===== config.mk =====
export PLATFORM = ihp-sg13g2
export DESIGN_NAME = control_sequencer
export DESIGN_NICKNAME = d
export VERILOG_FILES = /design/src/rtl/control_sequencer.sv
export SDC_FILE = /design/constraint.sdc
export NUM_CORES = 1
export LEC_CHECK = 0
export ABC_AREA = 1
export BUFFER_PORTS_ARGS = -buffer_cell sg13g2_buf_1
export CAP_MARGIN = 25
export CORE_AREA = 20 20 83 86
export CTS_BUF_LIST = sg13g2_buf_4
export DETAILED_ROUTE_END_ITERATION = 16
export DIE_AREA = 0 0 103 106
export PLACE_DENSITY_LB_ADDON = 0.2
export SETUP_SLACK_MARGIN = 0.1
export SLEW_MARGIN = 20
export SYNTH_ARGS = -nofsm -noshare
export SYNTH_HDL_FRONTEND = slang
export SYNTH_SLANG_ARGS = --single-unit

===== constraint.sdc =====
create_clock -name Clock -period 1.5 [get_ports Clock]
set_clock_uncertainty 0.1 [all_clocks]
set_input_delay 0.15 -clock Clock [delete_from_list [all_inputs] [get_ports Clock]]
set_output_delay 0.15 -clock Clock [all_outputs]
set_load 0.02 [all_outputs]

===== src/rtl/control_sequencer.sv =====
// Hardwired Moore control unit for the datapath: T0-T2 instruction fetch, opcode decode,
// then per-class micro-steps (two-operand ALU, NEG/NOT, MUL/DIV, NOP, HALT).
module control_sequencer #(
   parameter int unsigned OPW = 5,
   parameter int unsigned RFW = 4
) (
   input  logic            Clock,
   input  logic            Clear,
   input  logic            Run,
   input  logic            Mem_ready,
   input  logic [31:0]     IR,
   output logic            PCout,
   output logic            Zhighout,
   output logic            Zlowout,
   output logic            MDRout,
   output logic            MARin,
   output logic            Zin,
   output logic            PCin,
   output logic            MDRin,
   output logic            IRin,
   output logic            Yin,
   output logic            HIin,
   output logic            LOin,
   output logic            IncPC,
   output logic            Read,
   output logic            Gra,
   output logic            Grb,
   output logic            Grc,
   output logic            Rin,
   output logic            Rout,
   output logic [11:0]     ALU_op,
   output logic            Done,
   output logic            Halted
);

   localparam int unsigned IR_W     = 32;
   localparam int unsigned FIELDS_W = 3 * RFW;

   localparam logic [OPW-1:0] OP_ADD  = OPW'(5'b00011);
   localparam logic [OPW-1:0] OP_SUB  = OPW'(5'b00100);
   localparam logic [OPW-1:0] OP_AND  = OPW'(5'b00101);
   localparam logic [OPW-1:0] OP_OR   = OPW'(5'b00110);
   localparam logic [OPW-1:0] OP_SHR  = OPW'(5'b00111);
   localparam logic [OPW-1:0] OP_SHL  = OPW'(5'b01000);
   localparam logic [OPW-1:0] OP_ROR  = OPW'(5'b01001);
   localparam logic [OPW-1:0] OP_ROL  = OPW'(5'b01010);
   localparam logic [OPW-1:0] OP_MUL  = OPW'(5'b01111);
   localparam logic [OPW-1:0] OP_DIV  = OPW'(5'b10000);
   localparam logic [OPW-1:0] OP_NEG  = OPW'(5'b10001);
   localparam logic [OPW-1:0] OP_NOT  = OPW'(5'b10010);
   localparam logic [OPW-1:0] OP_HALT = OPW'(5'b11011);

   typedef enum logic [3:0] {
      S_IDLE, S_T0, S_T1, S_T2, S_T3, S_T4, S_T5, S_T6, S_HALT
   } state_t;

   typedef enum logic [2:0] {
      C_ALU, C_UNARY, C_MULDIV, C_NOP, C_HALT
   } op_class_t;

   state_t           state_q, state_d;
   logic [OPW-1:0]   opcode_q;
   op_class_t        op_class;
   logic [11:0]      alu_onehot;
   logic             unused_ir;

   // Register fields are consumed by the datapath, not here.
   assign unused_ir = ^{IR[IR_W-1-OPW -: FIELDS_W], IR[IR_W-1-OPW-FIELDS_W:0]};

   always_ff @(posedge Clock) begin
      if (!Clear) begin
         state_q <= S_IDLE;
      end else begin
         state_q <= state_d;
      end
   end

   // Opcode is captured as IR is being loaded, so it is stable from T3 onward.
   always_ff @(posedge Clock) begin
      if (!Clear) begin
         opcode_q <= '0;
      end else if (state_q == S_T2) begin
         opcode_q <= IR[IR_W-1 -: OPW];
      end
   end

   // Opcode class and one-hot ALU function; unknown opcodes behave as NOP.
   always_comb begin
      op_class   = C_NOP;
      alu_onehot = '0;
      case (opcode_q)
         OP_ADD:  begin op_class = C_ALU;    alu_onehot[0]  = 1'b1; end
         OP_SUB:  begin op_class = C_ALU;    alu_onehot[1]  = 1'b1; end
         OP_AND:  begin op_class = C_ALU;    alu_onehot[2]  = 1'b1; end
         OP_OR:   begin op_class = C_ALU;    alu_onehot[3]  = 1'b1; end
         OP_SHR:  begin op_class = C_ALU;    alu_onehot[4]  = 1'b1; end
         OP_SHL:  begin op_class = C_ALU;    alu_onehot[5]  = 1'b1; end
         OP_ROR:  begin op_class = C_ALU;    alu_onehot[6]  = 1'b1; end
         OP_ROL:  begin op_class = C_ALU;    alu_onehot[7]  = 1'b1; end
         OP_MUL:  begin op_class = C_MULDIV; alu_onehot[8]  = 1'b1; end
         OP_DIV:  begin op_class = C_MULDIV; alu_onehot[9]  = 1'b1; end
         OP_NEG:  begin op_class = C_UNARY;  alu_onehot[10] = 1'b1; end
         OP_NOT:  begin op_class = C_UNARY;  alu_onehot[11] = 1'b1; end
         OP_HALT: begin op_class = C_HALT; end
         default: begin op_class = C_NOP; end
      endcase
   end

   // Next state and Moore outputs.
   always_comb begin
      state_d  = state_q;
      PCout    = 1'b0;
      Zhighout = 1'b0;
      Zlowout  = 1'b0;
      MDRout   = 1'b0;
      MARin    = 1'b0;
      Zin      = 1'b0;
      PCin     = 1'b0;
      MDRin    = 1'b0;
      IRin     = 1'b0;
      Yin      = 1'b0;
      HIin     = 1'b0;
      LOin     = 1'b0;
      IncPC    = 1'b0;
      Read     = 1'b0;
      Gra      = 1'b0;
      Grb      = 1'b0;
      Grc      = 1'b0;
      Rin      = 1'b0;
      Rout     = 1'b0;
      ALU_op   = '0;
      Done     = 1'b0;
      Halted   = 1'b0;
      case (state_q)
         S_IDLE: begin
            if (Run) state_d = S_T0;
         end
         S_T0: begin
            PCout = 1'b1; MARin = 1'b1; IncPC = 1'b1; Zin = 1'b1;
            state_d = S_T1;
         end
         S_T1: begin
            Zlowout = 1'b1; PCin = 1'b1; Read = 1'b1; MDRin = 1'b1;
            if (Mem_ready) state_d = S_T2;
         end
         S_T2: begin
            MDRout = 1'b1; IRin = 1'b1;
            state_d = S_T3;
         end
         S_T3: begin
            case (op_class)
               C_ALU: begin
                  Grb = 1'b1; Rout = 1'b1; Yin = 1'b1;
                  state_d = S_T4;
               end
               C_UNARY: begin
                  Grb = 1'b1; Rout = 1'b1; ALU_op = alu_onehot; Zin = 1'b1;
                  state_d = S_T4;
               end
               C_MULDIV: begin
                  Gra = 1'b1; Rout = 1'b1; Yin = 1'b1;
                  state_d = S_T4;
               end
               C_HALT: begin
                  state_d = S_HALT;
               end
               default: begin
                  Done    = 1'b1;
                  state_d = Run ? S_T0 : S_IDLE;
               end
            endcase
         end
         S_T4: begin
            case (op_class)
               C_ALU: begin
                  Grc = 1'b1; Rout = 1'b1; ALU_op = alu_onehot; Zin = 1'b1;
                  state_d = S_T5;
               end
               C_UNARY: begin
                  Zlowout = 1'b1; Gra = 1'b1; Rin = 1'b1; Done = 1'b1;
                  state_d = Run ? S_T0 : S_IDLE;
               end
               C_MULDIV: begin
                  Grb = 1'b1; Rout = 1'b1; ALU_op = alu_onehot; Zin = 1'b1;
                  state_d = S_T5;
               end
               default: state_d = S_IDLE;
            endcase
         end
         S_T5: begin
            case (op_class)
               C_ALU: begin
                  Zlowout = 1'b1; Gra = 1'b1; Rin = 1'b1; Done = 1'b1;
                  state_d = Run ? S_T0 : S_IDLE;
               end
               C_MULDIV: begin
                  Zlowout = 1'b1; LOin = 1'b1;
                  state_d = S_T6;
               end
               default: state_d = S_IDLE;
            endcase
         end
         S_T6: begin
            Zhighout = 1'b1; HIin = 1'b1; Done = 1'b1;
            state_d = Run ? S_T0 : S_IDLE;
         end
         S_HALT: begin
            Halted = 1'b1;
         end
         default: state_d = S_IDLE;
      endcase
   end

endmodule


===== ihp-sg13g2_excerpts/config.mk =====
# Some lines of ihp-sg13g2/config.mk
# A value set with ?= is a default, which the design's own settings replace.
export DONT_USE_CELLS += \
sg13g2_lgcp_1 \
sg13g2_sighold \
sg13g2_slgcp_1 \
sg13g2_dfrbp_2
export IO_PLACER_V ?= Metal2
export IO_PLACER_H ?= Metal3
export MIN_ROUTING_LAYER    ?= Metal2
export MAX_ROUTING_LAYER    ?= Metal5

===== ihp-sg13g2_excerpts/tech.lef =====
# Some lines of ihp-sg13g2/lef/sg13g2_tech.lef
LAYER Metal1
  TYPE ROUTING ;
  DIRECTION HORIZONTAL ;
  PITCH 0.42 ;
  WIDTH 0.16 ;
END Metal1
LAYER Metal2
  TYPE ROUTING ;
  DIRECTION VERTICAL ;
  PITCH 0.48 ;
  WIDTH 0.20 ;
END Metal2
LAYER Metal3
  TYPE ROUTING ;
  DIRECTION HORIZONTAL ;
  PITCH 0.42 ;
  WIDTH 0.20 ;
END Metal3
LAYER Metal4
  TYPE ROUTING ;
  DIRECTION VERTICAL ;
  PITCH 0.48 ;
  WIDTH 0.20 ;
END Metal4
LAYER Metal5
  TYPE ROUTING ;
  DIRECTION HORIZONTAL ;
  PITCH 0.42 ;
  WIDTH 0.20 ;
END Metal5
# Some lines of ihp-sg13g2/lef/sg13g2_stdcell.lef
SITE CoreSite
  CLASS CORE ;
  SIZE 0.48 BY 3.78 ;
END CoreSite

===== ihp-sg13g2_excerpts/setRC.tcl =====
# Some lines of ihp-sg13g2/setRC.tcl
# kohm/um and pF/um, for estimates until the routed wires are extracted.
set_layer_rc -layer Metal2 -resistance 2.53519E-03 -capacitance 1.69121E-04
set_layer_rc -layer Metal3 -resistance 1.54329E-03 -capacitance 1.82832E-04
set_layer_rc -layer Metal4 -resistance 6.31424E-04 -capacitance 1.66454E-04
set_layer_rc -layer Metal5 -resistance 6.84051E-04 -capacitance 8.57431E-05
set_wire_rc -signal -resistance 2.07259E-03 -capacitance 1.73072E-04
set_wire_rc -clock -resistance 2.48603E-03 -capacitance 1.44812E-04

===== ihp-sg13g2_excerpts/cells.lib =====
/* Parts of the Liberty data used for synthesis and timing (excerpt, values as in the source). It
   holds, for a selection of cell families, the type with the most total area after synthesis (run
   1). Some cells of the worst setup path after layout (run 1) are included. Some of that path's
   arcs have their delay table, with only the index points near the path's slews and loads. The
   other tables are samples, cut to their first index points. Everything else is left out. */
/* ihp-sg13g2/lib/sg13g2_stdcell_typ_1p20V_25C.lib */
library (sg13g2_stdcell_typ_1p20V_25C) {
  delay_model : table_lookup;
  capacitive_load_unit (1,pf);
  leakage_power_unit : "1pW";
  time_unit : "1ns";
  voltage_unit : "1V";
  nom_temperature : 25;
  nom_voltage : 1.2;
  operating_conditions (sg13g2_stdcell_typ_1p20V_25C) {
    process : 1;
    temperature : 25;
    voltage : 1.2;
  }
  power_lut_template (POWER_7x7ds1) {
    variable_1 : input_transition_time;
    variable_2 : total_output_net_capacitance;
  }
  lu_table_template (TIMING_DELAY_7x7ds1) {
    variable_1 : input_net_transition;
    variable_2 : total_output_net_capacitance;
  }
  power_lut_template (passive_POWER_7x1ds1) {
    variable_1 : input_transition_time;
  }
  cell (sg13g2_a21oi_2) {
    area : 14.5152;
    pin (Y) {
      direction : "output";
      function : "!((A1*A2)+B1)";
      timing () {
        related_pin : "A1";
        timing_sense : negative_unate;
        timing_type : combinational;
        cell_rise (TIMING_DELAY_7x7ds1) {
          index_1 ("0.0186, 0.0966");
          index_2 ("0.001, 0.0468, 0.078");
          values ( \
            "0.0426892, 0.17852, 0.269002", \
            "0.0672979, 0.210893, 0.301835" \
          );
        }
      }
    }
    pin (A1) {
      direction : "input";
      capacitance : 0.00581304;
    }
    pin (A2) {
      direction : "input";
      capacitance : 0.00608028;
    }
    pin (B1) {
      direction : "input";
      capacitance : 0.00564011;
    }
  }
  cell (sg13g2_dfrbpq_1) {
    area : 48.9888;
    cell_leakage_power : 510.516;
    pin (Q) {
      direction : "output";
      function : "IQ";
    }
    pin (CLK) {
      direction : "input";
      capacitance : 0.00276968;
      internal_power () {
        rise_power (passive_POWER_7x1ds1) {
          index_1 ("0.0186, 0.0966");
          values ( \
            "0.0110468, 0.0106605" \
          );
        }
      }
    }
    pin (D) {
      direction : "input";
      capacitance : 0.00141962;
    }
    pin (RESET_B) {
      direction : "input";
      capacitance : 0.00508666;
    }
    ff (IQ,IQN) {
      clear : "RESET_B'";
      clocked_on : "CLK";
      next_state : "D";
    }
  }
  cell (sg13g2_dfrbpq_2) {
    area : 50.8032;
    pin (Q) {
      direction : "output";
      function : "IQ";
      timing () {
        related_pin : "CLK";
        timing_sense : non_unate;
        timing_type : rising_edge;
        cell_fall (TIMING_DELAY_7x7ds1) {
          index_1 ("0.0186, 0.0966");
          index_2 ("0.001, 0.0468");
          values ( \
            "0.166796, 0.229169", \
            "0.204373, 0.266674" \
          );
        }
      }
    }
    pin (CLK) {
      direction : "input";
      capacitance : 0.00277906;
    }
    pin (D) {
      direction : "input";
      capacitance : 0.00142328;
    }
    pin (RESET_B) {
      direction : "input";
      capacitance : 0.00513072;
    }
    ff (IQ,IQN) {
      clear : "RESET_B'";
      clocked_on : "CLK";
      next_state : "D";
    }
  }
  cell (sg13g2_nand2_1) {
    area : 7.2576;
    cell_leakage_power : 81.2456;
    pin (Y) {
      direction : "output";
      function : "!(A*B)";
      internal_power () {
        related_pin : "B";
        rise_power (POWER_7x7ds1) {
          index_1 ("0.0186, 0.0966, 0.174");
          index_2 ("0.001, 0.0234, 0.039");
          values ( \
            "0.00191815, 0.00206323, 0.00203896", \
            "0.00176814, 0.00192937, 0.00193448", \
            "0.00188254, 0.00186873, 0.00190522" \
          );
        }
      }
    }
    pin (A) {
      direction : "input";
      capacitance : 0.00288593;
    }
    pin (B) {
      direction : "input";
      capacitance : 0.00297812;
    }
  }
  cell (sg13g2_nand2_2) {
    area : 10.8864;
    pin (Y) {
      direction : "output";
      function : "!(A*B)";
      timing () {
        related_pin : "A";
        timing_sense : negative_unate;
        timing_type : combinational;
        cell_fall (TIMING_DELAY_7x7ds1) {
          index_1 ("0.0186, 0.0966, 0.174");
          index_2 ("0.001, 0.0468, 0.078");
          values ( \
            "0.027759, 0.128487, 0.194985", \
            "0.0486642, 0.169885, 0.237191", \
            "0.0604594, 0.205843, 0.277278" \
          );
        }
      }
    }
    pin (A) {
      direction : "input";
      capacitance : 0.00559162;
    }
    pin (B) {
      direction : "input";
      capacitance : 0.00571313;
    }
  }
  cell (sg13g2_nor2_1) {
    area : 7.2576;
    cell_leakage_power : 82.9235;
    pin (Y) {
      direction : "output";
      function : "!(A+B)";
    }
    pin (A) {
      direction : "input";
      capacitance : 0.00304068;
    }
    pin (B) {
      direction : "input";
      capacitance : 0.00291906;
    }
  }
  cell (sg13g2_nor2_2) {
    area : 10.8864;
    pin (Y) {
      direction : "output";
      function : "!(A+B)";
      timing () {
        related_pin : "B";
        timing_sense : negative_unate;
        timing_type : combinational;
        cell_fall (TIMING_DELAY_7x7ds1) {
          index_1 ("0.0186, 0.0966, 0.174");
          index_2 ("0.001, 0.0234, 0.039");
          values ( \
            "0.0197571, 0.0476104, 0.0650549", \
            "0.0386333, 0.0870498, 0.10944", \
            "0.0485818, 0.112864, 0.141504" \
          );
        }
      }
    }
    pin (A) {
      direction : "input";
      capacitance : 0.00580332;
    }
    pin (B) {
      direction : "input";
      capacitance : 0.00560432;
    }
  }
}

* Word-level counts from Yosys, hierarchy flattened
Index checks and enable logic that the tools add are counted.
** Cells by class
- Reductions and logical operators :: 10
- Multiplexer cells :: 45
- Bitwise logic cells :: 1
- Eq/ne operators :: 26
** Operators with widths (count)
- $pmux 4 s9 :: 1
- $mux 1 :: 28
- $mux 12 :: 2
- $pmux 12 s2 :: 1
- $eq 5x3->1 const B :: 4
- $eq 5x4->1 const B :: 4
- $eq 5x5->1 const B :: 4
- $eq 4x3->1 const B :: 4
- $pmux 3 s2 :: 2
- $pmux 3 s4 :: 1
- $pmux 1 s3 :: 3
- $eq 4x2->1 const B :: 2
- $mux 4 :: 2
- $pmux 4 s2 :: 1
- $reduce_or 2->1 :: 4
- $reduce_or 8->1 :: 1
- $pmux 1 s2 :: 3
- $eq 5x2->1 const B :: 1
- $eq 4x1->1 const B :: 1
- $eq 4x4->1 const B :: 1
- $logic_not 4->1 :: 1
- $ne 2x2->1 const B :: 2
- $pmux 1 s4 :: 1
- $reduce_or 4->1 :: 1
- 7 further kinds :: 7
** Word-level totals
- Logic and storage cells :: 84
- Output and inout port bits :: 33
- Bits in registers :: 9

* Logic depth before layout (Yosys ltp)
Gate-level depths: netlist (run 1).
- Depth in word-level cells :: 7
- Depth in mapped cells :: 10
- Depth with buffers taken out :: 10

* Least setup slack after synthesis (run 1)
OpenSTA, ideal clock, no wires.
- Kind :: register -> register
- Start point :: register opcode_q[3]
- End point :: register state_q[0]
- Stages on the path, launching flop included :: 10
- Period minus slack after synthesis :: 1220 ps
- Arrival :: 998 ps
- Path slack :: 280 ps
- Path buffers :: 0
- Setup time :: 123 ps
- Data required time :: 1277 ps
- Path through :: dfrbpq_1 > nor2_2 > nand2_1 > nand2_2 > nor2_2 > nand2_2 > a21oi_2 > nand3_1 > nand2_1 > a21oi_2
** On the way
- Longest elaborated chain between the ends :: 7
- Elaborated cells on any way between the ends :: 27
- Those cells by class :: eq/ne (16); mux (5); reduce/logical (6)
** Ends and longest elaborated chain
- start, declared :: RTL line 62 : logic [OPW-1:0] opcode_q;
- start signal, assigned :: RTL line 83 : opcode_q <= IR[IR_W-1 -: OPW];
- $eq 5x4->1, or another cell as far along :: RTL line 91 : case (opcode_q)
- $reduce_or 8->1 (no line) or $reduce_or 2->1 (tied branches)
- $pmux 3 s4 * :: RTL line 91
- $eq 3x2->1, or another cell as far along :: RTL line 151, 174, 191
- $reduce_or 3->1 (no line) or $reduce_or 2->1 (tied branches)
- $pmux 4 s2 or $pmux 3 s2 (tied branches) :: RTL line 151, 174
- $pmux 4 s9 * :: RTL line 134 : case (state_q)
- end signal, assigned :: RTL line 74 : state_q <= state_d;
- end, declared :: RTL line 61 : state_t state_q, state_d;
Every way passes the cells marked *; elsewhere a longest branch is shown, timed or not.
A chain may end at the register's enable or synchronous reset.

* Worst setup path in the final report (run 1)
- Start point :: register opcode_q[0]
- End point :: output Zlowout
** On the way
- Longest elaborated chain between the ends :: 7
- Elaborated cells on any way between the ends :: 24
- Those cells by class :: eq/ne (15); mux (4); reduce/logical (5)
** Ends and longest elaborated chain
- $eq 5x4->1, or another cell as far along :: RTL line 91
- $reduce_or 8->1 (no line) or $reduce_or 2->1 (tied branches)
- $pmux 3 s4 * :: RTL line 91
- $eq 3x2->1 or $logic_not 3->1 (tied branches) :: RTL line 191 : case (op_class)
- $reduce_or 2->1 (no line)
- $mux 1 :: RTL line 191
- $pmux 1 s3 * :: RTL line 134
- end, declared :: RTL line 14 : output logic Zlowout,
Marks and branches as above.

* Cells and area after synthesis (run 1), for the excerpt's cell types
** Cells by type
- dfrbpq_1 :: count 9, area 440.9 µm²
- nand2_1 :: count 28, area 203.2 µm²
- nor2_1 :: count 27, area 196.0 µm²
- nor2_2 :: count 7, area 76.2 µm²
- nand2_2 :: count 5, area 54.4 µm²
- a21oi_2 :: count 2, area 29.0 µm²
- other types (13) :: count 68, area 546.1 µm²
- all cells :: count 146, area 1545.9 µm²

* Worst setup path after layout (run 1), arc by arc
Extracted parasitics: loads include the wires, and delays are computed at the effective capacitance, not at the whole load.
** Launch
- Kind :: register -> output
- Clock arrival at the launching flip-flop :: 0.1612 ns
** Arc by arc
- dfrbpq_2 :: timing arc CLK -> Q, edge in and out rise -> fall, input wire delay 0.0000 ns, slew at the input 0.0355 ns, output load 0.0350 pF, cell delay 0.2211 ns, arrival at the output 0.3823 ns
- nand2_2 :: timing arc A -> Y, edge in and out fall -> rise, input wire delay 0.0003 ns, slew at the input 0.0662 ns, output load 0.0109 pF, cell delay 0.0493 ns, arrival at the output 0.4319 ns
- nor2_2 :: timing arc B -> Y, edge in and out rise -> fall, input wire delay 0.0001 ns, slew at the input 0.0409 ns, output load 0.0149 pF, cell delay 0.0460 ns, arrival at the output 0.4780 ns
- nand2_1 :: timing arc A -> Y, edge in and out fall -> rise, input wire delay 0.0002 ns, slew at the input 0.0446 ns, output load 0.0115 pF, cell delay 0.0631 ns, arrival at the output 0.5413 ns
- nand2_2 :: timing arc B -> Y, edge in and out rise -> fall, input wire delay 0.0001 ns, slew at the input 0.0608 ns, output load 0.0073 pF, cell delay 0.0612 ns, arrival at the output 0.6026 ns
- nor2_2 :: timing arc A -> Y, edge in and out fall -> rise, input wire delay 0.0000 ns, slew at the input 0.0410 ns, output load 0.0168 pF, cell delay 0.0946 ns, arrival at the output 0.6973 ns
- nand2_2 :: timing arc A -> Y, edge in and out rise -> fall, input wire delay 0.0003 ns, slew at the input 0.0880 ns, output load 0.0094 pF, cell delay 0.0682 ns, arrival at the output 0.7658 ns
- buf_1 :: timing arc A -> X, edge in and out fall -> fall, input wire delay 0.0001 ns, slew at the input 0.0502 ns, output load 0.0077 pF, cell delay 0.0827 ns, arrival at the output 0.8486 ns
- a21oi_2 :: timing arc A1 -> Y, edge in and out fall -> rise, input wire delay 0.0001 ns, slew at the input 0.0337 ns, output load 0.0204 pF, cell delay 0.1056 ns, arrival at the output 0.9542 ns
- nand3b_1 :: timing arc C -> Y, edge in and out rise -> fall, input wire delay 0.0002 ns, slew at the input 0.1088 ns, output load 0.0068 pF, cell delay 0.1249 ns, arrival at the output 1.0793 ns
- buf_2 :: timing arc A -> X, edge in and out fall -> fall, input wire delay 0.0001 ns, slew at the input 0.0857 ns, output load 0.0227 pF, cell delay 0.1218 ns, arrival at the output 1.2011 ns
** At the end point
- Arrival :: 1.2014 ns
- Data required time :: 1.2500 ns
- Path slack :: 0.0486 ns

==> results of run 1 <==
==> placed cells by master (no fill, tap or decap) <==
cell	n
sg13g2_buf_4	4
sg13g2_nor2_1	21
sg13g2_nor4_1	1
sg13g2_nor2_2	13
sg13g2_nand2_2	9
sg13g2_a21oi_1	10
sg13g2_inv_4	3
sg13g2_nor2b_1	2
sg13g2_nand2_1	24
sg13g2_a21oi_2	2
sg13g2_inv_2	6
sg13g2_buf_8	3
sg13g2_nor3_2	4
sg13g2_buf_1	49
sg13g2_dfrbpq_2	5
sg13g2_buf_2	10
sg13g2_nand3_1	8
sg13g2_inv_1	15
sg13g2_nand4_1	1
sg13g2_dfrbpq_1	4
sg13g2_nor3_1	3
sg13g2_nand3b_1	2
sg13g2_o21ai_1	5
sg13g2_tiehi	9
==> power breakdown <==
group	internal [mW]	switching (mW)
Combinational	0.0794	0.120
Sequential	0.353	0.0167
Clock	0.0751	0.0490
Total	0.508	0.185
==> cells by family after synthesis <==
kind of cell | after synthesis
AND/OR/NAND/NOR | 88
buffers and inverters | 31
AO/OA/AOI/OAI | 17
flip-flops | 9
other | 1
==> cell type report <==
type,count,share of cell area [%]
clock buffer,3,1.97
inverter,23,6.90
timing repair buffer,63,24.1
tie,9,2.96
sequential,9,20.4
clock inverter,1,0.246
multi-input combinational,105,43.5
==> cell usage after synthesis, drive strengths merged <==
cell	number	area, µm²
a21oi	12	120
nor4	1	10.9
nor3	7	63.5
nand4	1	10.9
nor2	34	272
nand3b	2	25.4
nor2b	2	18.1
inv	23	143
buf	8	58.1
nand3	8	72.6
o21ai	5	45.4
dfrbpq	9	441
nand2	33	258
tiehi	1	7.26
==> worst min-delay path: cells and delay by family <==
family	cells	cell delay, ps
compound gates	1	50
simple gates	1	50
buf+inv	1	60
==> registers in the layout, indices dropped and copies added (netlist names) <==
signal / cells
state_q: 4
opcode_q: 5
==> repair_timing <==
item | 4_1_cts | 5_1_grt
gates cloned | 0 | 0
gates resized for setup | 14 | 24
setup buffers | 4 | 16
setup endpoints to repair | 3 | 14
pin swaps | 5 | 16
==> per-layer routing <==
metal	vias up	part of all wire, %
Metal2	456	53
Metal5	-	0
Metal3	14	44
Metal1	580	-
Metal4	0	2.8
==> worst paths after layout <==
path,start,endpoint,slack [ps],cells past startpoint
min,Run,state_q[0]$_SDFFE_PN0P_,70,3
max,opcode_q[0]$_SDFFE_PN0P_,Zlowout,50,10
max reg2reg,opcode_q[3]$_SDFFE_PN0P_,state_q[0]$_SDFFE_PN0P_,200,12
min reg2reg,opcode_q[0]$_SDFFE_PN0P_,opcode_q[0]$_SDFFE_PN0P_,240,2
==> through the flow <==
stage	util, %	total power, mW	instance area [µm²]	hold WS, ps
floorplan	-	0.487	1600	137
global placement	49.2	0.526	1860	237
detailed placement	49.2	0.528	1860	241
CTS	52.5	0.664	1980	76.2
global route	58.6	0.732	2210	87.7
finish	58.6	0.693	2210	74.4
==> impl_summary.log, run 1 <==
INFO  metric run_status = finished, final reports clean
INFO  metric timing.critical_path.cells = nand2_2, nor2_2, nand2_1, nand2_2, nor2_2, nand2_2, buf_1, a21oi_2, nand3b_1, buf_2
INFO  metric first_global_vias = 992
INFO  metric clock-root-buffer = sg13g2_buf_4
INFO  metric cpLargestDelayFamily = simple AND/OR/NAND/NOR gates
INFO  metric diodes = 0
INFO  metric post-place-ws = between 150 and 200 ps
INFO  metric die_height = 106 µm
INFO  metric slew_headroom = about nine tenths
INFO  metric path_max_fanout = 5
INFO  metric synth.distinct_cells = 19
INFO  metric drt_pre_antenna_iters = 4
INFO  metric pin_count = just under 70
INFO  metric grt_max_degree = 9
INFO  metric core_area = 0.00377 mm²
INFO  metric cts_buffers = 3
INFO  metric fp.dieW = 103 µm
INFO  metric combinational_family_with_the_most_area_after_synthesis = simple AND/OR/NAND/NOR gates
INFO  metric post-route-drc-count = 0
INFO  metric dr.first_iter.drc_count = 32
INFO  metric synth.yosys.warnings = 1
INFO  metric max-vdd-ir-drop = 3.26 mV
INFO  metric start_kind = register
INFO  metric cts_tree = built
INFO  metric hold_class = in2reg
INFO  metric worst_path_most_repeated_cell = sg13g2_nand2_2
INFO  metric timing.critical_path.slowest_stage_cell = sg13g2_dfrbpq_2
INFO  metric area_growth = 43.0%
INFO  metric power.static_leakage = 104 nW
INFO  metric grt_most_used_layer = Metal2
INFO  metric timing.setup.critical_path_class = reg2out
INFO  metric synthesis.area = ~0.0015 mm²
INFO  metric gp_congestion = 0.510
INFO  metric post-route-period-util = 96.8%
INFO  metric cts-hold-fix-buffers = 0
INFO  metric final-max-slew-violation-count = 0
INFO  metric setup.worst_path.end_class = output pin
INFO  metric detailroute.via_count = 1,050
INFO  metric hpwlAfterDp = between 3000 and 4000 µm
INFO  metric powerDensity = around 310 mW/mm²
INFO  metric maxCapViolCount = 0
INFO  metric xor_and_xnor_area_share_after_synthesis = 0%
INFO  metric crit_buf_inv = 2
INFO  metric route.layer.metal2.wl = 2030 µm
INFO  metric drt-vias-per-instance = 4.93
INFO  metric htree_levels = 1
INFO  metric num-nets-final = 250
INFO  metric share_of_the_yosys_chip_area_belonging_to_registers = 28.5%
INFO  metric port_buffers = 41
INFO  metric worstMarginPinSlew = 214 ps
INFO  metric num-fill-cells = 253
INFO  metric number_of_standard_cells_in_the_final_layout_excluding_fillers = 213
INFO  metric wirelength = 3860 µm
INFO  metric path_clk_slew = 40 ps
INFO  metric groute.usage.overall = 4.65%
INFO  metric finalSetupViolations = 0
INFO  metric nWellTaps = 0
INFO  metric clock_tree.buffer_depth = 2
INFO  metric synth-compound-area-share = 10.7%
INFO  metric grt.metal3_usage = 7.83%
INFO  metric clock.fmax = approximately 0.69 GHz
INFO  metric multi_input_comb_area = 962 µm²
INFO  metric avgRoutedWirePerCell = 18.1 µm
INFO  metric floorplan.initialDensity = 41.0%
INFO  metric yosys-mux-area-fraction = 0%
INFO  metric cpPeakStageDelay = 220 ps
INFO  metric syn-mean-instance-area = 10.6 µm²
INFO  metric placed_cells_incl_taps = 189
INFO  metric grt_antenna_before_repair = 0
INFO  metric final.setup.worst_slack = around 49 ps
INFO  metric ff_latch_area = 450 µm²
INFO  metric finalHoldViolations = 0
INFO  metric rows = 16
INFO  metric yosys.area_share.simple = 47.3%
INFO  metric rsz0062_at_grt = yes
INFO  metric detailroute.wirelength.metal4 = 109 µm
INFO  metric final.setup.tns = 0 ps
INFO  metric grt_util_metal4 = 0%
INFO  metric grtUsagemetal2 = 11.3%
INFO  metric netlist_instances = 146
INFO  metric final_layout_size_suffix_gt1_share = 27.7%
INFO  metric number_of_max_fanout_violations_in_the_final_report = 0
INFO  metric grt.overflow.total = 0
INFO  metric die_area = between 0.01 and 0.015 mm²
INFO  metric global_route_wire_length_before_repair = approximately 5700 µm
INFO  metric clkLatencyLatePin = roughly 160 ps
INFO  metric antenna_violating_nets_post_route = 0
INFO  metric synth.ff_latch_count = 9
INFO  metric finalWorstPathRequiredPeriod = 1450 ps
INFO  metric cts.sinks = 9
INFO  metric timing.critical_path.required = 1250 ps
INFO  metric cp.arrival = 1200 ps
INFO  metric metal3_length = 1710 µm
No activity file was read; power rests on OpenSTA's default activity.
==> run 2: changes to the inputs <==
--- a/config.mk
+++ b/config.mk
@@ -8,10 +8,11 @@
 export ABC_AREA = 1
 export BUFFER_PORTS_ARGS = -buffer_cell sg13g2_buf_1
 export CAP_MARGIN = 25
-export CORE_AREA = 20 20 83 86
+export CORE_AREA = 18 18 81 84
 export CTS_BUF_LIST = sg13g2_buf_4
 export DETAILED_ROUTE_END_ITERATION = 16
-export DIE_AREA = 0 0 103 106
+export DIE_AREA = 0 0 99 102
+export MAX_ROUTING_LAYER = Metal4
 export PLACE_DENSITY_LB_ADDON = 0.2
 export SETUP_SLACK_MARGIN = 0.1
 export SLEW_MARGIN = 20
==> constraint.sdc (replaced) <==
create_clock -name Clock -period 1.5 [get_ports Clock]
set_clock_uncertainty 0.1 [all_clocks]
set_input_delay 0.3 -clock Clock [delete_from_list [all_inputs] [get_ports Clock]]
set_output_delay 0.3 -clock Clock [all_outputs]
set_load 0.02 [all_outputs]
==> run 2 against run 1 <==
  * The flow now finishes with violations (setup timing)
  * Register-to-register slack about the same
  * Setup slack got worse by 140 ps
  * Non-clock buffer count grew 12
  * Count of clock-buffer cells in the layout is the same
  * Critical path depth down 1
  * Critical endpoint is now Done
  * Largest cell class unchanged
  * Largest power group unchanged
  * Highest routed layer unchanged
==> impl_summary.log, run 2 (synthesis results as in run 1) <==
INFO  metric start_kind = register
INFO  metric area_growth = 57.6%
INFO  metric die_height = 102 µm
INFO  metric htree_levels = 1
INFO  metric avgRoutedWirePerCell = 18.6 µm
INFO  metric regMostFlops = opcode_q
INFO  metric reg2reg_setup_slack = 200 ps
INFO  metric post-route-drc-count = 0
INFO  metric hold_class = in2reg
INFO  metric violations = setup timing
INFO  metric timing.setup.critical_path_class = reg2out
INFO  metric gp_congestion = 0.621
INFO  metric slew_headroom = 90.0%
INFO  metric grt_antenna_before_repair = 0
INFO  metric finalWorstPathRequiredPeriod = around 1600 ps
INFO  metric p_sw_share = between 20% and 30%
INFO  metric path_max_fanout = 6
INFO  metric groute.usage.overall = 7.56%
INFO  metric worstMarginPinSlew = 250 ps
INFO  metric drt_pre_antenna_iters = 4
INFO  metric finalHoldViolations = 0
INFO  metric run_status = finished with violations
INFO  metric maxCapViolCount = 0
INFO  metric number_of_max_fanout_violations_in_the_final_report = 0
INFO  metric commonest_cells_after_routing_fill_and_taps_aside = sg13g2_buf_1 (46), sg13g2_buf_2 (23), sg13g2_nor2_2 (21), sg13g2_nand2_1 (17), sg13g2_nand2_2 (16)
INFO  metric die_area = 0.0101 mm²
INFO  metric timing.critical_path.required = about 1100 ps
INFO  metric clock-root-buffer = sg13g2_buf_4
INFO  metric cp.arrival = 1190 ps
INFO  metric drt-vias-per-instance = 4.90
INFO  metric clock.fmax = 0.629 GHz
INFO  metric final.setup.worst_slack = -89.5 ps
INFO  metric detailroute.via_count = 1,103
INFO  metric floorplan.initialDensity = approximately two fifths
INFO  metric post-route-period-util = 106%
INFO  metric clock_tree.buffer_depth = 2
INFO  metric dr.first_iter.drc_count = 40
INFO  metric num-nets-final = 262
INFO  metric fp.dieW = around 99 µm
INFO  metric wirelength = 4180 µm
INFO  metric setup.worst_path.end_class = output pin
INFO  metric cts_tree = built
INFO  metric rows = 17
INFO  metric final_common_cell = sg13g2_buf_1
INFO  metric port_buffers = just over 40
INFO  metric power.switching = 0.194 mW
INFO  metric power.static_leakage = 110 nW
INFO  metric cts.sinks = 9
INFO  metric p_seq_share = 52.7%
INFO  metric rsz0062_at_grt = yes
INFO  metric first_global_vias = 1,033
INFO  metric final-max-slew-violation-count = 0
INFO  metric nWellTaps = 0
INFO  metric pin_count = 69
INFO  metric post-layout-total-power = ~0.7 mW
INFO  metric internal-power = 0.509 mW
INFO  metric finalSetupViolations = 10
INFO  metric layout.cell_area.non_filler = approximately 0.0024 mm²
INFO  metric global_route_wire_length_before_repair = ~6300 µm
INFO  metric grt.overflow.total = 0
INFO  metric path_clk_slew = roughly 40 ps
INFO  metric antenna_violating_nets_post_route = 0
INFO  metric hpwlAfterDp = 3060 µm
INFO  metric final_layout_size_suffix_gt1_share = a little over two fifths
INFO  metric grt_max_degree = 9
INFO  metric max-vdd-ir-drop = 3.12 mV
INFO  metric postLayoutCoreUtil = 60.8%
INFO  metric diodes = 0
INFO  metric powerDensity = 289 mW/mm²
INFO  metric combinationalPowerShare = 29.5%
INFO  metric cts_buffers = 3
INFO  metric clkLatencyLatePin = 160 ps
INFO  metric core_area = 0.00401 mm²
INFO  metric placed_instance_area = 0.00187 mm²
INFO  metric largest_reg_flops = 5
INFO  metric reg_top3 = opcode_q x5, state_q x4
INFO  metric clkPwrFrac = 17.7%
## run 2: cell count changes in the layout (fill, tap and decap cells not counted), moves of 3 or more
cell / delta
sg13g2_buf_2: +13
sg13g2_buf_8: +3
sg13g2_nor2_1: -8
sg13g2_buf_1: -3
sg13g2_nor2_2: +8
sg13g2_nand2_1: -7
sg13g2_nand2_2: +7
## run 2: worst max-delay path, stage by stage, from the launching register on
cell and delay (ps):
sg13g2_dfrbpq_2 240, sg13g2_nor3_2 70, sg13g2_nand2_1 80, sg13g2_nand2_2 70, sg13g2_nor2_2 100, sg13g2_nand2_2 80, sg13g2_buf_2 90, sg13g2_a21oi_2 90
sg13g2_nand3_1 100, sg13g2_buf_2 120
## run 2: what timing repair did
action / 4_1_cts / 5_1_grt
setup buffers: 20 / 11
hold buffers: 0 / 0
pin swaps: 14 / 12
resized for setup: 52 / 27
setup endpoints to repair: 18 / 25
## run 2: through the flow
stage / worst slack [ps] / hold WS, ps / instances / setup TNS, ps
after floorplan: 163 / 217 / 154 / 0
after global placement: 33.4 / 239 / 190 / 0
after detailed placement: 11.6 / 241 / 190 / 0
after CTS: -41.1 / 218 / 214 / -114
after global routing: -182 / 225 / 225 / -1430
final: -89.5 / 221 / 225 / -554
## run 2: final timing paths
kind                            startpoint                        to  cells after the start
hold reg to reg   opcode_q[0]$_SDFFE_PN0P_  opcode_q[0]$_SDFFE_PN0P_                      2
setup / recovery  opcode_q[4]$_SDFFE_PN0P_                      Done                      9
hold / removal                         Run   state_q[0]$_SDFFE_PN0P_                      3
setup reg to reg  opcode_q[4]$_SDFFE_PN0P_   state_q[0]$_SDFFE_PN0P_                     11
## run 2: cell type report
class                      instances  area, µm²
clock buffer                       3       43.5
multi-input combinational        105       1020
clock inverter                     1       5.44
inverter                          23        163
fill                             250       1570
sequential                         9        454
tie                                9       65.3
timing repair buffer              75        684
## run 2: power by group through the flow
stage	combinational, mW	clock, mW	sequential (mW)
5_1_grt	0.230	0.140	0.372
2_1_floorplan	0.121	0	0.367
4_1_cts	0.187	0.129	0.369
3_5_place_dp	0.159	0	0.369
6_report	0.208	0.125	0.371
3_3_place_gp	0.157	0	0.369
## run 2: per-layer routing
metal   track usage [%]  vias up  wire, µm
Metal5                -        -         0
Metal4           0.0940        0        95
Metal3             7.73       26      1650
Metal2             14.8      467      2440
Metal1                -      610         -
==> run 3: changes to the inputs <==
--- a/config.mk
+++ b/config.mk
@@ -5,13 +5,11 @@
 export SDC_FILE = /design/constraint.sdc
 export NUM_CORES = 1
 export LEC_CHECK = 0
-export ABC_AREA = 1
 export BUFFER_PORTS_ARGS = -buffer_cell sg13g2_buf_1
 export CAP_MARGIN = 25
-export CORE_AREA = 18 18 81 84
+export CORE_UTILIZATION = 25
 export CTS_BUF_LIST = sg13g2_buf_4
 export DETAILED_ROUTE_END_ITERATION = 16
-export DIE_AREA = 0 0 99 102
 export MAX_ROUTING_LAYER = Metal4
 export PLACE_DENSITY_LB_ADDON = 0.2
 export SETUP_SLACK_MARGIN = 0.1
==> run 3 against run 2 <==
  * The flow still finishes with violations (setup timing)
  * Register-to-register slack worse by 180 ps
  * Sequential power decreased by 1%
  * Non-clock buffer count up 43
  * Critical path depth is 2 lower
  * Largest power group is now combinational logic
==> impl_summary.log, run 3 <==
INFO  metric num-nets-final = 307
INFO  metric layout.cell_area.non_filler = 0.00323 mm²
INFO  metric worstMarginPinSlew = 181 ps
INFO  metric ys.flop_type = sg13g2_dfrbpq_1
INFO  metric clock-root-buffer = sg13g2_buf_4
INFO  metric cp.arrival = 1140 ps
INFO  metric avgRoutedWirePerCell = 21.4 µm
INFO  metric post-synth-top-count-cell = sg13g2_o21ai_1
INFO  metric grt.overflow.total = 0
INFO  metric floorplan.initialDensity = 26.3%
INFO  metric final-max-slew-violation-count = 0
INFO  metric cts.sinks = 9
INFO  metric yosys.area.top_type_share = 23.4%
INFO  metric finalSetupViolations = 5
INFO  metric clock_tree.buffer_depth = 2
INFO  metric yosys-top-cells-count = sg13g2_o21ai_1 (17), sg13g2_a21oi_1 (16), sg13g2_nor2_1 (16)
INFO  metric grt_antenna_before_repair = 0
INFO  metric timing.critical_path.required = 1100 ps
INFO  metric start_kind = register
INFO  metric hpwlAfterDp = 4140 µm
INFO  metric synth.distinct_cells = 36
INFO  metric post-layout-total-power = 0.923 mW
INFO  metric share_of_the_yosys_chip_area_belonging_to_registers = 23.4%
INFO  metric synth.yosys.warnings = 1
INFO  metric synth_top_cell_by_area = sg13g2_dfrbpq_1
INFO  metric max-vdd-ir-drop = 2.90 mV
INFO  metric timing.hold.ws = 197 ps
INFO  metric post-route-period-util = 102%
INFO  metric drt_pre_antenna_iters = 3
INFO  metric timing.critical_path.from = opcode_q[1]$_SDFFE_PN0P_
INFO  metric rows = 22
INFO  metric core_area = 0.00719 mm²
INFO  metric port_buffers = 41
INFO  metric placed_instance_area = 0.00232 mm²
INFO  metric grt_most_used_layer = Metal2
INFO  metric critical_path.reg2reg.endpoint = state_q[2]$_SDFFE_PN0P_
INFO  metric path_clk_slew = 40 ps
INFO  metric antenna_violating_nets_post_route = 0
INFO  metric violations = setup timing
INFO  metric run_status = finished with violations
INFO  metric die_area = 0.0149 mm²
INFO  metric final_layout_size_suffix_gt1_share = just under 40%
INFO  metric powerDensity = around 290 mW/mm²
INFO  metric final.setup.worst_slack = -35.5 ps
INFO  metric placed_cells_incl_taps = 225
INFO  metric cts_tree = built
INFO  metric timing.setup.critical_path_class = reg2out
INFO  metric number_of_standard_cells_in_the_final_layout_excluding_fillers = 270
INFO  metric finalHoldViolations = 0
INFO  metric combinational_family_with_the_most_area_after_synthesis = simple AND/OR/NAND/NOR gates
INFO  metric detailroute.via_count = 1,406
INFO  metric hold_class = in2reg
INFO  metric regMostFlops = opcode_q
INFO  metric first_global_vias = 1,476
INFO  metric final_common_cell = sg13g2_buf_1
INFO  metric worstReg2RegStart = opcode_q[2]$_SDFFE_PN0P_
INFO  metric post-route-drc-count = 0
INFO  metric netlist_instances = 155
INFO  metric diodes = 0
INFO  metric cts-hold-fix-buffers = 0
INFO  metric htree_levels = 1
INFO  metric synthesis.area = 0.00189 mm²
INFO  metric power.static_leakage = 265 nW
INFO  metric clock.fmax = 0.651 GHz
INFO  metric dr.first_iter.drc_count = 52
INFO  metric yosys-mux-area-fraction = 0%
INFO  metric grtUsagemetal2 = 14.0%
INFO  metric drt-vias-per-instance = 5.21
INFO  metric yosys.area_share.simple = 39.0%
INFO  metric synth-compound-area-share = 21.6%
INFO  metric xor_and_xnor_area_share_after_synthesis = 2.31%
INFO  metric path_max_fanout = 5
INFO  metric reg_top3 = opcode_q x5, state_q x4
INFO  metric number_of_max_fanout_violations_in_the_final_report = 0
INFO  metric clkLatencyLatePin = 170 ps
INFO  metric slew_headroom = between 90% and 100%
INFO  metric fp.dieW = 122 µm
INFO  metric worst_r2r_path_depth = 12
INFO  metric synth.ff_latch_count = 9
INFO  metric rsz0062_at_grt = yes
INFO  metric reg2reg_setup_slack = 20 ps
INFO  metric grt_max_degree = 9
INFO  metric finalWorstPathRequiredPeriod = ~1500 ps
INFO  metric syn-mean-instance-area = roughly 12 µm²
INFO  metric wirelength = 5790 µm
INFO  metric grt.metal3_usage = 7.68%
INFO  metric cts_buffers = 3
INFO  metric setup.worst_path.end_class = output pin
INFO  metric largest_reg_flops = 5
INFO  metric die_height = ~120 µm
INFO  metric gp_congestion = between 0.6 and 0.7
INFO  metric pin_count = 69
INFO  metric area_growth = 71.2%
INFO  metric grt_util_metal4 = 0%
INFO  metric groute.usage.overall = 7.28%
INFO  metric commonest_cells_after_routing_fill_and_taps_aside = sg13g2_buf_1 (62), sg13g2_buf_2 (32), sg13g2_buf_8 (20), sg13g2_o21ai_1 (17), sg13g2_a21oi_1 (14)
INFO  metric yosys-top-cells-area = sg13g2_dfrbpq_1 (23%), sg13g2_o21ai_1 (8.2%), sg13g2_a21oi_1 (7.7%)
INFO  metric global_route_wire_length_before_repair = 8960 µm
INFO  metric maxCapViolCount = 0
INFO  metric nWellTaps = 0
INFO  metric worst_setup_path_endpoint = Zin
==> run 3: changes by cell type in the layout (fill, tap and decap cells not counted), sizes merged, moves of 9 or more <==
cell	delta
nand2b	+9
o21ai	+12
buf	+43
nand2	-22
inv	-16
nor2	-14
==> run 3: routing by layer <==
layer	wire length [µm]	share of wire, %
Metal4	67	1.2
Metal5	0	0
Metal2	3310	57
Metal3	2410	42
==> run 3: what timing repair did <==
item	CTS	global route
cloned	0	0
pin swaps	25	20
gates resized for setup	60	46
setup endpoints to repair	24	33
hold endpoints to repair	0	0
setup buffers	33	8
==> run 3: worst min path at each step <==
stage	startpoint	endpoint	slack (ps)	cells past startpoint
floorplan	state_q[2]$_SDFFE_PN0P_	state_q[1]$_SDFFE_PN0P_	240	2
global placement	opcode_q[0]$_SDFFE_PN0P_	opcode_q[0]$_SDFFE_PN0P_	240	2
detailed placement	opcode_q[0]$_SDFFE_PN0P_	opcode_q[0]$_SDFFE_PN0P_	250	2
CTS	IR[30]	opcode_q[3]$_SDFFE_PN0P_	190	3
global route	IR[30]	opcode_q[3]$_SDFFE_PN0P_	200	3
finish	IR[29]	opcode_q[2]$_SDFFE_PN0P_	200	3
==> run 3: worst max-delay path, cell delays in order, from the launching register on <==
cell and delay [ps]:
sg13g2_dfrbpq_2 210, sg13g2_and2_2 140, sg13g2_o21ai_1 100, sg13g2_o21ai_1 150, sg13g2_a21oi_2 120, sg13g2_nor2_2 80, sg13g2_o21ai_1 60, sg13g2_buf_2 110
==> run 3: cell families (layout without fill, tap and decap cells) <==
kind of cell / count (synthesis) / in the layout
simple gates: 79 / 79
flops: 9 / 9
xor+xnor: 3 / 3
other cells: 1 / 9
buf+inv: 22 / 129
compound gates: 41 / 41
==> run 3: metrics by stage <==
step	worst slack (ps)	TNS, ps	utilization, %
global route	-140	-1150	44.9
detailed placement	33.2	0	32.3
CTS	-29.2	-117	40.1
finish	-35.5	-106	44.9
floorplan	107	0	-
global placement	12.0	0	32.3
==> run 3: final cells by class <==
type	count	area [µm²]
clock buffer	3	43.5
clock inverter	1	5.44
fill	481	3960
inverter	7	59.9
multi-input combinational	123	1330
sequential	9	455
tie	9	65.3
timing repair buffer	118	1270
==> run 3: report_power, final <==
| group | switching [mW] | internal (mW) | total [mW] |
|---|---|---|---|
| Clock | 0.0584 | 0.0754 | 0.134 |
| Sequential | 0.0137 | 0.352 | 0.366 |
| Combinational | 0.198 | 0.224 | 0.423 |
